`config.mk`:
```
export PLATFORM = asap7
export DESIGN_NAME = mem_burst_reader
export DESIGN_NICKNAME = d
export VERILOG_FILES = /design/src/rtl/mem_burst_reader.sv
export SDC_FILE = /design/constraint.sdc
export NUM_CORES = 1
export LEC_CHECK = 0
export ABC_AREA = 1
export BUFFER_PORTS_ARGS = -buffer_cell BUFx3_ASAP7_75t_R
export CAP_MARGIN = 5
export CORE_ASPECT_RATIO = 0.75
export CORE_MARGIN = 2
export CORE_UTILIZATION = 30
export CORNER = BC
export CTS_CLUSTER_SIZE = 10
export DETAILED_ROUTE_END_ITERATION = 12
export GPL_ROUTABILITY_DRIVEN = 0
export PLACE_DENSITY = 0.55
export SETUP_SLACK_MARGIN = 30.0
export SLEW_MARGIN = 20
export SYNTH_ARGS = -nofsm -noshare
export SYNTH_HDL_FRONTEND = slang
export SYNTH_SLANG_ARGS = --single-unit
export TNS_END_PERCENT = 30
```
`constraint.sdc`:
```
# times in ps, capacitances in fF
create_clock -name clk -period 415 [get_ports clk]
set_input_delay 0 -clock clk [delete_from_list [all_inputs] [get_ports clk]]
set_output_delay 0 -clock clk [all_outputs]
set_load 2 [all_outputs]
```
`src/rtl/mem_burst_reader.sv`:
```
// Burst read initiator for a fixed-latency memory read port: issues credit-limited
// single-word reads and streams the returned words downstream with a last flag.
module mem_burst_reader #(
  parameter int DATA_WIDTH = 32,
  parameter int ADDR_WIDTH = 4,
  parameter int DATA_LAT   = 2,
  parameter int LEN_WIDTH  = 4,
  parameter int FIFO_DEPTH = 4
) (
  input  logic                  clk,
  input  logic                  rst,
  input  logic                  cmd_valid,
  output logic                  cmd_ready,
  input  logic [ADDR_WIDTH-1:0] cmd_addr,
  input  logic [LEN_WIDTH-1:0]  cmd_len,
  output logic [ADDR_WIDTH-1:0] r_addr,
  output logic                  r_avalid,
  input  logic                  r_dvalid,
  input  logic [DATA_WIDTH-1:0] r_data,
  output logic                  out_valid,
  input  logic                  out_ready,
  output logic [DATA_WIDTH-1:0] out_data,
  output logic                  out_last,
  output logic                  busy,
  output logic                  protocol_err
);

  localparam int CNT_W = $clog2(FIFO_DEPTH + 1);
  localparam int PTR_W = $clog2(FIFO_DEPTH);
  localparam logic [CNT_W-1:0] FULL_CNT   = CNT_W'(FIFO_DEPTH);
  localparam logic [CNT_W:0]   CREDIT_LIM = (CNT_W + 1)'(FIFO_DEPTH);

  typedef enum logic [1:0] {
    S_IDLE  = 2'd0,
    S_ISSUE = 2'd1,
    S_DRAIN = 2'd2
  } state_t;

  state_t                r_state;
  state_t                w_state_nxt;
  logic [ADDR_WIDTH-1:0] r_cur_addr;
  logic [LEN_WIDTH-1:0]  r_remaining;
  logic [CNT_W-1:0]      r_inflight;
  logic [CNT_W-1:0]      r_fifo_cnt;
  logic [PTR_W-1:0]      r_wr_ptr;
  logic [PTR_W-1:0]      r_rd_ptr;
  logic [DATA_LAT-1:0]   r_tag_pipe;
  logic                  r_protocol_err;
  logic [DATA_WIDTH-1:0] r_fifo_data [FIFO_DEPTH];
  logic                  r_fifo_last [FIFO_DEPTH];

  logic [CNT_W:0] w_credit_sum;
  logic           w_credit_ok;
  logic           w_cmd_fire;
  logic           w_issue;
  logic           w_issue_last;
  logic           w_push;
  logic           w_pop;
  logic           w_stray;
  logic           w_full;

  // Everything already buffered or still in the memory pipeline holds a FIFO slot.
  assign w_credit_sum = {1'b0, r_fifo_cnt} + {1'b0, r_inflight};
  assign w_credit_ok  = w_credit_sum < CREDIT_LIM;
  assign w_cmd_fire   = cmd_valid && cmd_ready;
  assign w_issue      = r_avalid;
  assign w_issue_last = w_issue && (r_remaining == '0);
  assign w_push       = r_dvalid && (r_inflight != '0);
  assign w_stray      = r_dvalid && (r_inflight == '0);
  assign w_pop        = out_valid && out_ready;
  assign w_full       = (r_fifo_cnt == FULL_CNT);

  assign r_addr       = r_cur_addr;
  assign out_valid    = (r_fifo_cnt != '0);
  assign out_data     = out_valid ? r_fifo_data[r_rd_ptr] : '0;
  assign out_last     = out_valid && r_fifo_last[r_rd_ptr];
  assign protocol_err = r_protocol_err;

  // NOTE: sequential state uses non-blocking assignments so every register samples pre-edge values.
  always_ff @(posedge clk) begin
    if (rst) r_state <= S_IDLE;
    else     r_state <= w_state_nxt;
  end

  // NOTE: every always_comb output gets a default first so no path can infer a latch.
  always_comb begin
    w_state_nxt = r_state;
    unique case (r_state)
      S_IDLE:  if (cmd_valid)          w_state_nxt = S_ISSUE;
      S_ISSUE: if (w_issue_last)       w_state_nxt = S_DRAIN;
      S_DRAIN: if (w_pop && out_last) w_state_nxt = S_IDLE;
      default:                         w_state_nxt = S_IDLE;
    endcase
  end

  always_comb begin
    cmd_ready = 1'b0;
    r_avalid  = 1'b0;
    busy      = 1'b1;
    unique case (r_state)
      S_IDLE: begin
        cmd_ready = 1'b1;
        busy      = 1'b0;
      end
      S_ISSUE: r_avalid = w_credit_ok;
      default: ;
    endcase
  end

  always_ff @(posedge clk) begin
    if (rst) begin
      r_cur_addr     <= '0;
      r_remaining    <= '0;
      r_inflight     <= '0;
      r_fifo_cnt     <= '0;
      r_wr_ptr       <= '0;
      r_rd_ptr       <= '0;
      r_tag_pipe     <= '0;
      r_protocol_err <= 1'b0;
    end else begin
      if (w_cmd_fire) begin
        r_cur_addr  <= cmd_addr;
        r_remaining <= cmd_len;
      end else if (w_issue) begin
        r_cur_addr  <= r_cur_addr + 1'b1;
        r_remaining <= r_remaining - 1'b1;
      end

      unique case ({w_issue, w_push})
        2'b10:   r_inflight <= r_inflight + 1'b1;
        2'b01:   r_inflight <= r_inflight - 1'b1;
        default: ;
      endcase

      unique case ({w_push, w_pop})
        2'b10:   r_fifo_cnt <= r_fifo_cnt + 1'b1;
        2'b01:   r_fifo_cnt <= r_fifo_cnt - 1'b1;
        default: ;
      endcase

      if (w_push) r_wr_ptr <= r_wr_ptr + 1'b1;
      if (w_pop)  r_rd_ptr <= r_rd_ptr + 1'b1;

      // The last tag travels alongside the read so it meets its data word at push time.
      r_tag_pipe[0] <= w_issue_last;
      for (int i = 1; i < DATA_LAT; i++) r_tag_pipe[i] <= r_tag_pipe[i-1];

      if (w_stray) r_protocol_err <= 1'b1;
    end
  end

  // NOTE: payload storage is left unreset; validity comes from the count and the head mux is gated.
  always_ff @(posedge clk) begin
    if (w_push) begin
      r_fifo_data[r_wr_ptr] <= r_data;
      r_fifo_last[r_wr_ptr] <= r_tag_pipe[DATA_LAT-1];
    end
  end

  a_no_overflow: assert property (@(posedge clk) disable iff (rst) !(w_push && w_full));

endmodule

```
`asap7_excerpts/config.mk`:
```
# Some lines of asap7/config.mk
# The design's config.mk overrides what is set with ?=.
export DONT_USE_CELLS          = *x1p*_ASAP7* *xp*_ASAP7*
export DONT_USE_CELLS          += SDF* ICG*
export IO_PLACER_H             ?= M4
export IO_PLACER_V             ?= M5
export MIN_ROUTING_LAYER       ?= M2
export MIN_CLK_ROUTING_LAYER   ?= M4
export MAX_ROUTING_LAYER       ?= M7
```
`asap7_excerpts/tech.lef`:
```
# Some lines of asap7/lef/asap7_tech_1x_201209.lef
LAYER M2
  TYPE ROUTING ;
  DIRECTION HORIZONTAL ;
  WIDTH 0.018 ;
  PITCH 0.045 0.036 ;
END M2
LAYER M3
  TYPE ROUTING ;
  DIRECTION VERTICAL ;
  PITCH 0.036 ;
  WIDTH 0.018 ;
END M3
LAYER M4
  TYPE ROUTING ;
  DIRECTION HORIZONTAL ;
  PITCH 0.048 ;
  WIDTH 0.024 ;
END M4
LAYER M5
  TYPE ROUTING ;
  DIRECTION VERTICAL ;
  PITCH 0.048 ;
  WIDTH 0.024 ;
END M5
LAYER M6
  TYPE ROUTING ;
  DIRECTION HORIZONTAL ;
  PITCH 0.064 ;
  WIDTH 0.032 ;
END M6
LAYER M7
  TYPE ROUTING ;
  DIRECTION VERTICAL ;
  PITCH 0.064 ;
  WIDTH 0.032 ;
  TYPE ROUTING ;
  DIRECTION VERTICAL ;
END M7
# Some lines of asap7/lef/asap7sc7p5t_28_R_1x_220121a.lef
SITE asap7sc7p5t
  CLASS CORE ;
  SIZE 0.054 BY 0.270 ;
END asap7sc7p5t
```
`asap7_excerpts/setRC.tcl`:
```
# Some lines of asap7/setRC.tcl
# Resistance in kohm and capacitance in fF, per um of wire. Final timing uses extracted values instead.
set_layer_rc -layer M2 -resistance 4.62311E-02 -capacitance 1.84542E-01
set_layer_rc -layer M3 -resistance 3.63251E-02 -capacitance 1.53955E-01
set_layer_rc -layer M4 -resistance 2.03083E-02 -capacitance 1.89434E-01
set_layer_rc -layer M5 -resistance 1.93005E-02 -capacitance 1.71593E-01
set_layer_rc -layer M6 -resistance 1.18619E-02 -capacitance 1.76146E-01
set_layer_rc -layer M7 -resistance 1.25311E-02 -capacitance 1.47030E-01
set_wire_rc -signal -resistance 3.23151E-02 -capacitance 1.73323E-01
set_wire_rc -clock -resistance 5.13971E-02 -capacitance 1.44549E-01
```
`asap7_excerpts/cells.lib`:
```
/* Excerpt of the cell library that the flow read, with its values unchanged. It holds, for a
   selection of cell families, the type with the most total area after synthesis of the first run.
   Some cells of the worst setup path after layout of the first run are included. Delay tables are
   given for some arcs of that path, cut to the rows and columns near its slews and loads. Units and
   nominal conditions, the same in each file, are given once. Everything else is left out. */
/* asap7/lib/NLDM/asap7sc7p5t_AO_RVT_FF_nldm_211120.lib.gz */
library (asap7sc7p5t_AO_RVT_FF_nldm_211120) {
  delay_model : table_lookup;
  capacitive_load_unit (1,ff);
  leakage_power_unit : "1pW";
  time_unit : "1ps";
  voltage_unit : "1V";
  nom_temperature : 0;
  nom_voltage : 0.77;
  operating_conditions (PVT_0P77V_0C) {
    process : 1;
    temperature : 0;
    voltage : 0.77;
  }
  lu_table_template (delay_template_7x7_x1) {
    variable_1 : input_net_transition;
    variable_2 : total_output_net_capacitance;
  }
  cell (AOI21x1_ASAP7_75t_R) {
    area : 0.11664;
    pin (Y) {
      direction : output;
      function : "(!A1 * !B) + (!A2 * !B)";
      timing () {
        related_pin : "A1";
        timing_sense : negative_unate;
        timing_type : combinational;
        cell_rise (delay_template_7x7_x1) {
          index_1 ("5, 10, 20, 40");
          index_2 ("1.44, 2.88");
          values ( \
            "8.97875, 12.7661", \
            "10.0689, 13.8955", \
            "11.8893, 16.1288", \
            "14.5985, 19.5889" \
          );
        }
      }
    }
    pin (A1) {
      direction : input;
      capacitance : 1.23979;
    }
    pin (A2) {
      direction : input;
      capacitance : 1.08977;
    }
    pin (B) {
      direction : input;
      capacitance : 1.24162;
    }
  }
}
/* asap7/lib/NLDM/asap7sc7p5t_INVBUF_RVT_FF_nldm_220122.lib.gz */
library (asap7sc7p5t_INVBUF_RVT_FF_nldm_211120) {
  lu_table_template (delay_template_7x7_x1) {
    variable_1 : input_net_transition;
    variable_2 : total_output_net_capacitance;
  }
  cell (BUFx3_ASAP7_75t_R) {
    area : 0.08748;
    pin (Y) {
      direction : output;
      function : "A";
      timing () {
        related_pin : "A";
        timing_sense : positive_unate;
        timing_type : combinational;
        cell_fall (delay_template_7x7_x1) {
          index_1 ("40, 80, 160, 320");
          index_2 ("11.52, 23.04");
          values ( \
            "30.9357, 40.0614", \
            "37.8172, 47.0131", \
            "47.4446, 56.6964", \
            "61.3955, 71.0156" \
          );
        }
      }
    }
    pin (A) {
      direction : input;
      capacitance : 0.693513;
    }
  }
  cell (INVx1_ASAP7_75t_R) {
    area : 0.04374;
    pin (Y) {
      direction : output;
      function : "!A";
      timing () {
        related_pin : "A";
        timing_sense : negative_unate;
        timing_type : combinational;
        cell_fall (delay_template_7x7_x1) {
          index_1 ("20, 40, 80, 160");
          index_2 ("11.52, 23.04, 46.08");
          values ( \
            "34.4354, 61.0358, 114.182", \
            "40.9069, 67.4718, 120.526", \
            "53.035, 80.1167, 133.667", \
            "69.4384, 104.651, 159.314" \
          );
        }
      }
    }
    pin (A) {
      direction : input;
      capacitance : 0.683716;
    }
  }
}
/* asap7/lib/NLDM/asap7sc7p5t_OA_RVT_FF_nldm_211120.lib.gz */
library (asap7sc7p5t_OA_RVT_FF_nldm_211120) {
  cell (OA21x2_ASAP7_75t_R) {
    area : 0.10206;
    leakage_power () {
      value : 118.393;
    }
    pin (Y) {
      direction : output;
      function : "(A1 * B) + (A2 * B)";
    }
    pin (A1) {
      direction : input;
      capacitance : 0.618357;
    }
    pin (A2) {
      direction : input;
      capacitance : 0.64849;
    }
    pin (B) {
      direction : input;
      capacitance : 0.636321;
    }
  }
}
/* asap7/lib/NLDM/asap7sc7p5t_SIMPLE_RVT_FF_nldm_211120.lib.gz */
library (asap7sc7p5t_SIMPLE_RVT_FF_nldm_250407) {
  cell (NAND2x1_ASAP7_75t_R) {
    area : 0.08748;
    cell_leakage_power : 73.0228;
    leakage_power () {
      value : 73.0228;
    }
    pin (Y) {
      direction : output;
      function : "(!A) + (!B)";
    }
    pin (A) {
      direction : input;
      capacitance : 1.07898;
    }
    pin (B) {
      direction : input;
      capacitance : 1.08055;
    }
  }
}
/* asap7/lib/NLDM/asap7sc7p5t_SEQ_RVT_FF_nldm_220123.lib */
library (asap7sc7p5t_SEQ_RVT_FF_nldm_220123) {
  lu_table_template (delay_template_7x7) {
    variable_1 : input_net_transition;
    variable_2 : total_output_net_capacitance;
  }
  cell (DFFHQNx1_ASAP7_75t_R) {
    area : 0.2916;
    leakage_power () {
      value : 150.698;
    }
    pin (QN) {
      direction : output;
      function : "IQN";
      timing () {
        related_pin : "CLK";
        timing_sense : non_unate;
        timing_type : rising_edge;
        cell_rise (delay_template_7x7) {
          index_1 ("5, 10, 20");
          index_2 ("0.72, 1.44");
          values ( \
            "33.7549, 37.0862", \
            "35.3278, 38.6193", \
            "37.8917, 41.225" \
          );
        }
      }
    }
    pin (CLK) {
      direction : input;
      capacitance : 0.52201;
    }
    pin (D) {
      direction : input;
      capacitance : 0.62135;
    }
    ff (IQN,IQNN) {
      clocked_on : "CLK";
      next_state : "!D";
    }
  }
}
```
== Cells and area after synthesis of the first run, for the excerpt's cell types ==
Instances and area
  DFFHQNx1: number 157, total area 45.781 sq um
  OA21x2: number 133, total area 13.574 sq um
  NAND2x1: number 149, total area 13.035 sq um
  AOI21x1: number 43, total area 5.016 sq um
  INVx1: number 24, total area 1.050 sq um
  BUFx3: number 6, total area 0.525 sq um
  types not in the excerpt (18): number 279, total area 27.440 sq um
  all cells: number 791, total area 106.419 sq um

== Slew, load and delay along the final worst setup path of the first run ==
Extracted parasitics: loads include the wires, and delays are computed at the effective capacitance, not at the whole load.
Start of the path
  path type: register to output
  clock arrival at the launching flip-flop: 58.4 ps
Arc by arc
  DFFHQNx1: timing arc CLK->QN, edges rise->rise, input wire delay 0.0 ps, input slew 9.6 ps, fanout 1, load capacitance 0.70 fF, arc delay 35.1 ps
  BUFx3: timing arc A->Y, edges rise->rise, input wire delay 0.0 ps, input slew 12.2 ps, fanout 34, load capacitance 32.57 fF, arc delay 38.2 ps
  INVx1: timing arc A->Y, edges rise->fall, input wire delay 6.8 ps, input slew 76.7 ps, fanout 18, load capacitance 15.84 fF, arc delay 60.7 ps
  BUFx3: timing arc A->Y, edges fall->fall, input wire delay 3.0 ps, input slew 94.2 ps, fanout 16, load capacitance 14.67 fF, arc delay 41.0 ps
  AO21x1: timing arc B->Y, edges fall->fall, input wire delay 0.8 ps, input slew 31.3 ps, fanout 1, load capacitance 0.76 fF, arc delay 20.1 ps
  AO21x1: timing arc B->Y, edges fall->fall, input wire delay 0.1 ps, input slew 9.6 ps, fanout 1, load capacitance 1.35 fF, arc delay 17.9 ps
  AOI21x1: timing arc A1->Y, edges fall->rise, input wire delay 0.1 ps, input slew 13.4 ps, fanout 1, load capacitance 2.14 fF, arc delay 12.4 ps
  BUFx3: timing arc A->Y, edges rise->rise, input wire delay 0.6 ps, input slew 24.1 ps, fanout 1, load capacitance 2.44 fF, arc delay 17.6 ps
At the end point
  arrival: 313.2 ps
  required time: 415.0 ps
  setup slack: 101.8 ps

==> impl_metrics.yaml, run 1 <==
placed_design:
  dpl-instance-area_um2: 112.2
  hpwl_mm: 1.439
  numPortBuffers: 86
detailed_routing:
  viasPerCell: 6.491
  drtPass1Iterations: 4
  drt_wl_total_mm: 2.317
  wl_per_cell_um: 1.967
  ant_nets: 0
  drc_errors: 0
  drt_iter0_markers: 109
  vias: 7646
synthesis:
  synth_nets: 836
  avgSynthCellArea_um2: 0.1345
  synthCells: 791
  ys_ff_latch: 157
  ys_seq_area_frac: 0.4302
  synth.distinct_cells: 24
  yosysWarnings: 1
  syn_area_um2: 106.4
setup_path:
  cp.arrival_ps: 313
  critPathLaunchType: "flip-flop"
  worst-setup-path-type: "flip-flop to output port"
  critPathCaptureType: "output port"
  required_ps: 415
  crit_fanout: 34
  ff2ff_path_depth: 7
sta:
  fin_tns_setup_ps: 0
  setup_viol: 0
  grt_setup_unrepaired: "no"
  hold_viol: 0
  period_minus_slack_ps: 313.2
  worst_pin_slew_ps: 199.3
  timing.final.crit_share: 0.7547
  fin_skew_ps: 5.020
  slew_viol_final: 0
  max-slew-margin-rel: 0.3771
  max_freq_mhz: 3193
clock_network:
  numCtsBuffers: 17
  h-tree-depth: 4
  clk_path_buf_depth: 2
  tritoncts: "done"
  path_clk_slew_ps: 11
  cts.root.buffer_cell: "BUFx8"
  cts.sinks: 157
  worstSkewPairLatency_ps: 60
worst_hold_path:
  hp-class: "primary input to flip-flop"
  hold_path_depth: 7
power:
  cellLeakagePower_nw: 87.83
  power.density_mw_per_mm2: 23880
  ir_worst_vdd_mv: 8.822
die:
  die_height_um: 20.31
  die_width_um: 25.75
  ioPinCount: 87
  start_util: 0.3085
  placementRows: 59
  die_area_um2: 522.9
  coreArea_um2: 344.9
outcome:
  status: "completed"
flow_run:
  timing.max_cap.violations: 0
layout:
  antennaDiodeCount: 0
  final_design_area_no_fill_um2: 134.8
  layout_commonest_cell: "BUFx2"
  layout_common_cells: "BUFx2, DFFHQNx1, NAND2x1"
  area_growth_syn_to_layout_pct: 26.63
  layout.nets: 1095
  drive_above_1_share: 0.4575
global_routing:
  grt_pass1_wl_mm: 3.714
  grt_max_degree: 69
  overflow: 0
  grt_pass1_vias: 7265
  track_usage: 0.05442
routing by layer:
| metal | GRT usage | vias to the layer above | wire (µm) |
|---|---|---|---|
| M6 | 0 | 0 | 0 |
| M7 | 0 | - | 0 |
| M2 | 0.1345 | 4156 | 1089 |
| M5 | 0.01406 | 0 | 72 |
| M4 | 0.02147 | 74 | 146 |
| M1 | - | 3168 | - |
| M3 | 0.09649 | 248 | 1009 |
through the flow:
step,instances,hold slack [ps],setup slack (ps),util,power (W)
finish,1178,4.071,101.8,0.3907,0.003218
CTS,1173,-29.30,95.31,0.3896,0.003242
global placement,948,16.45,145.9,0.3254,0.002382
floorplan,791,4.156,214.6,-,0.002131
detailed placement,948,16.57,140.8,0.3254,0.002382
global route,1178,3.496,84.28,0.3907,0.003333
cell families (layout without fill, tap and decap cells):
group	Yosys count	after routing	share of synthesized area
compound gates	337	337	0.3131
xor+xnor	7	7	0.01055
buf+inv	82	351	0.06932
flops	157	157	0.4302
simple gates	208	208	0.1769
cell type report:
cell class                      instances  area [µm²]
Tap cell                              118       3.441
Timing Repair Buffer                  295       23.17
Inverter                               27       1.239
Clock buffer                           28       7.800
Clock inverter                          1     0.07290
Fill cell                            1696       210.2
Sequential cell                       157       45.78
Multi-Input combinational cell        552       53.26
final timing paths:
| kind | from | endpoint | slack (ps) |
|---|---|---|---|
| min | cmd_addr[0] | r_addr[0]$_SDFFE_PP0P_ | 4 |
| min reg2reg | r_tag_pipe[0]$_SDFF_PP0_ | r_tag_pipe[1]$_SDFF_PP0_ | 32 |
| max | flip-flop | out_data[18] | 102 |
| max reg2reg | r_inflight[0]$_SDFFE_PP0P_ | r_fifo_data[0][17]$_DFFE_PP_ | 123 |
worst max-delay path, cell delays in order, from the launching register on:
cell and delay, ps:
DFFHQNx1 35, BUFx3 38, INVx1 61, BUFx3 41, AO21x1 20, AO21x1 18
AOI21x1 12, BUFx3 18
power by group:
part | internal, W | switching [W] | total [W] | leakage, nW
sequential | 0.000931 | 0.000143 | 0.00107 | 21.9
clock | 0.000538 | 0.000245 | 0.000783 | 7.83
combinational | 0.000726 | 0.000635 | 0.00136 | 58.1
total | 0.00219 | 0.00102 | 0.00322 | 87.8
state kept, by name, summed over array words and instances (netlist names), named ones only:
name	flops
r_inflight	3
r_fifo_data	128
r_tag_pipe	2
protocol_err	1
r_rd_ptr	2
r_fifo_last	4
r_wr_ptr	2
r_addr	4
r_remaining	4
r_fifo_cnt	3
r_state	2
Yosys cell counts:
library cell,n,area share
AND2x2,8,0.0066
AND3x1,8,0.0066
AO21x1,142,0.12
AOI21x1,43,0.047
AOI22x1,1,0.0014
BUFx12f,5,0.012
BUFx2,28,0.019
BUFx3,6,0.0049
BUFx4f,2,0.0022
BUFx6f,14,0.019
DFFHQNx1,157,0.43
INVx1,24,0.0099
INVx2,3,0.0016
NAND2x1,149,0.12
NAND2x2,5,0.0069
NAND3x1,3,0.0045
NOR2x1,31,0.025
NOR2x2,2,0.0027
OA21x2,133,0.13
OAI21x1,16,0.018
OAI22x1,2,0.0027
OR2x2,2,0.0016
XNOR2x2,1,0.0015
XOR2x2,6,0.0090
timing repair:
action | in CTS | in global routing
hold endpoints to repair | 155 | 2
hold buffers | 196 | 5
gates resized for setup | 0 | 0
setup buffers | 0 | 0
Note: power is estimated with default switching activity, not from simulation.
==> run 2, diff against run 1 <==
==> constraint.sdc (replaced) <==
# times in ps, capacitances in fF
create_clock -name clk -period 305 [get_ports clk]
set_input_delay 0 -clock clk [delete_from_list [all_inputs] [get_ports clk]]
set_output_delay 0 -clock clk [all_outputs]
set_load 2 [all_outputs]
==> run 2 against run 1 <==
Net effect: final cell count increased by 1.1%; sequential cell count did not move; clock skew down 0.68 ps; non-clock buffer count up 11; total power grew 35%; first-iteration DRC count decreased by 12%; via count is 1.6% higher; sequential share of layout area down 0.20 points; critical endpoint is now r_fifo_data[1][22]$_DFFE_PP_; clock-buffer cell count shrank 3; critical path depth stayed put; highest routed layer unchanged.
==> impl_metrics.yaml, run 2 (synthesis results as in run 1) <==
flow_run:
  timing.max_cap.violations: 0
sta:
  layout_setup_ws_ps: 45.97
  hold_viol: 0
  fin_tns_setup_ps: 0
  slew_viol_final: 0
  worst_pin_slew_ps: 130.4
  grt_setup_unrepaired: "no"
  fin_skew_ps: 4.342
  timing.final.crit_share: 0.8493
  period_minus_slack_ps: 259.0
  max-slew-margin-rel: 0.5924
  setup_viol: 0
  max_freq_mhz: 3861
outcome:
  status: "completed"
power:
  p_total_w: 0.004358
  cellLeakagePower_nw: 88.80
  ir_worst_vdd_mv: 11.74
  power.density_mw_per_mm2: 32150
die:
  placementRows: 59
  die_width_um: 25.75
  start_util: 0.3085
  ioPinCount: 87
  die_area_um2: 522.9
  coreArea_um2: 344.9
  die_height_um: 20.31
detailed_routing:
  ant_nets: 0
  vias: 7771
  drc_errors: 0
  drt_wl_total_mm: 2.348
  wl_per_cell_um: 1.971
  viasPerCell: 6.525
  drtPass1Iterations: 4
  drt_iter0_markers: 96
setup_path:
  cp.arrival_ps: 308
  r2r_slack_ps: 46
  critPathCaptureType: "flip-flop"
  ff2ff_path_depth: 7
  reg2reg_from: "r_inflight[1]$_SDFFE_PP0P_"
  critPathLaunchType: "flip-flop"
  r2r_end: "r_fifo_data[1][22]$_DFFE_PP_"
  required_ps: 354
  crit_fanout: 26
  worst-setup-path-type: "flip-flop to flip-flop"
clock_network:
  tritoncts: "done"
  cts_resized: 0
  h-tree-depth: 4
  path_clk_slew_ps: 11
  worstSkewPairLatency_ps: 59
  cts.root.buffer_cell: "BUFx8"
  numCtsBuffers: 17
  clk_path_buf_depth: 2
  postCtsSetupRepairBufs: 0
  cts.sinks: 157
placed_design:
  post-place-cells: 959
  hpwl_mm: 1.517
  numPortBuffers: 86
  pre_cts_ws_ps: 59.20
layout:
  layout_common_cells: "BUFx2, DFFHQNx1, NAND2x1"
  layout.nets: 1106
  layout_commonest_cell: "BUFx2"
  fillers: 1727
  area_growth_syn_to_layout_pct: 27.37
  utilization: 0.3930
  final_cells: 1191
  drive_above_1_share: 0.4641
  top_register: "r_fifo_data"
  largest_register_ffs: 128
  antennaDiodeCount: 0
worst_hold_path:
  hp-start: "cmd_valid"
  hold_path_depth: 5
  hp-class: "primary input to flip-flop"
  whs_endpoint: "r_remaining[0]$_SDFFE_PP0P_"
global_routing:
  overflow: 0
  grt_max_degree: 65
  grt_pass1_wl_mm: 3.728
  grt_pass1_vias: 7289
  track_usage: 0.05506
[run 2: cell types whose count changed in the layout (fill, tap and decap cells not counted)]
cell,delta
BUFx4f,+1
INVx3,+3
BUFx2,-1
BUFx6f,+1
BUFx12,-3
INVx5,+2
BUFx3,+10
[run 2: metal layers]
| layer | track usage | wire (µm) | vias up |
|---|---|---|---|
| M7 | 0 | 0 | - |
| M6 | 0 | 0 | 0 |
| M5 | 0.01246 | 65 | 0 |
| M4 | 0.02190 | 137 | 68 |
| M3 | 0.09734 | 1000 | 233 |
| M2 | 0.1378 | 1144 | 4278 |
| M1 | - | - | 3192 |
[run 2: layout make-up]
type	count	area (µm²)	share of cell area
multi-input cells	552	53.26	0.3929
flip-flops and latches	157	45.78	0.3377
repair buffers	306	24.19	0.1784
clock buffers	25	7.144	0.05271
well taps	118	3.441	0.02538
inverters	27	1.239	0.009143
clock inverters	6	0.4957	0.003657
[run 2: power by group]
part	internal (W)	leakage, nW	switching (W)
clock network	0.000680	7.50	0.000355
registers	0.00127	21.9	0.000195
logic	0.000996	59.4	0.000867
[run 2: worst max-delay path, stage by stage (launching register included)]
cell and delay, ps:
DFFHQNx1 55, NAND2x2 11, OAI21x1 35, NOR2x2 25
NAND2x2 35, BUFx6f 26, OA21x2 25, BUFx2 13
[run 2: how the worst max path moves through the flow]
stage / startpoint / endpoint / slack (ps) / cells past startpoint
3_3_place_gp: r_inflight[1]$_SDFFE_PP0P_ / r_fifo_data[0][8]$_DFFE_PP_ / 64 / 6
3_5_place_dp: r_inflight[1]$_SDFFE_PP0P_ / r_fifo_data[0][8]$_DFFE_PP_ / 59 / 6
6_report: r_inflight[1]$_SDFFE_PP0P_ / r_fifo_data[1][22]$_DFFE_PP_ / 46 / 7
2_1_floorplan: r_inflight[0]$_SDFFE_PP0P_ / r_fifo_data[1][10]$_DFFE_PP_ / 105 / 8
4_1_cts: flip-flop / out_data[18] / 43 / 6
5_1_grt: flip-flop / out_data[18] / 31 / 6
[run 2: repair_timing]
| item | in CTS | in global routing |
|---|---|---|
| setup endpoints to repair | 0 | 0 |
| hold buffers | 199 | 2 |
| hold endpoints to repair | 155 | 1 |
[run 2: through the flow]
stage                     hold slack, ps  cell area, µm²
after floorplan                    4.156           106.4
after global placement             16.24           113.3
after detailed placement           16.26           113.3
after CTS                         -20.11           135.4
after global routing               1.314           135.6
final                              2.436           135.6
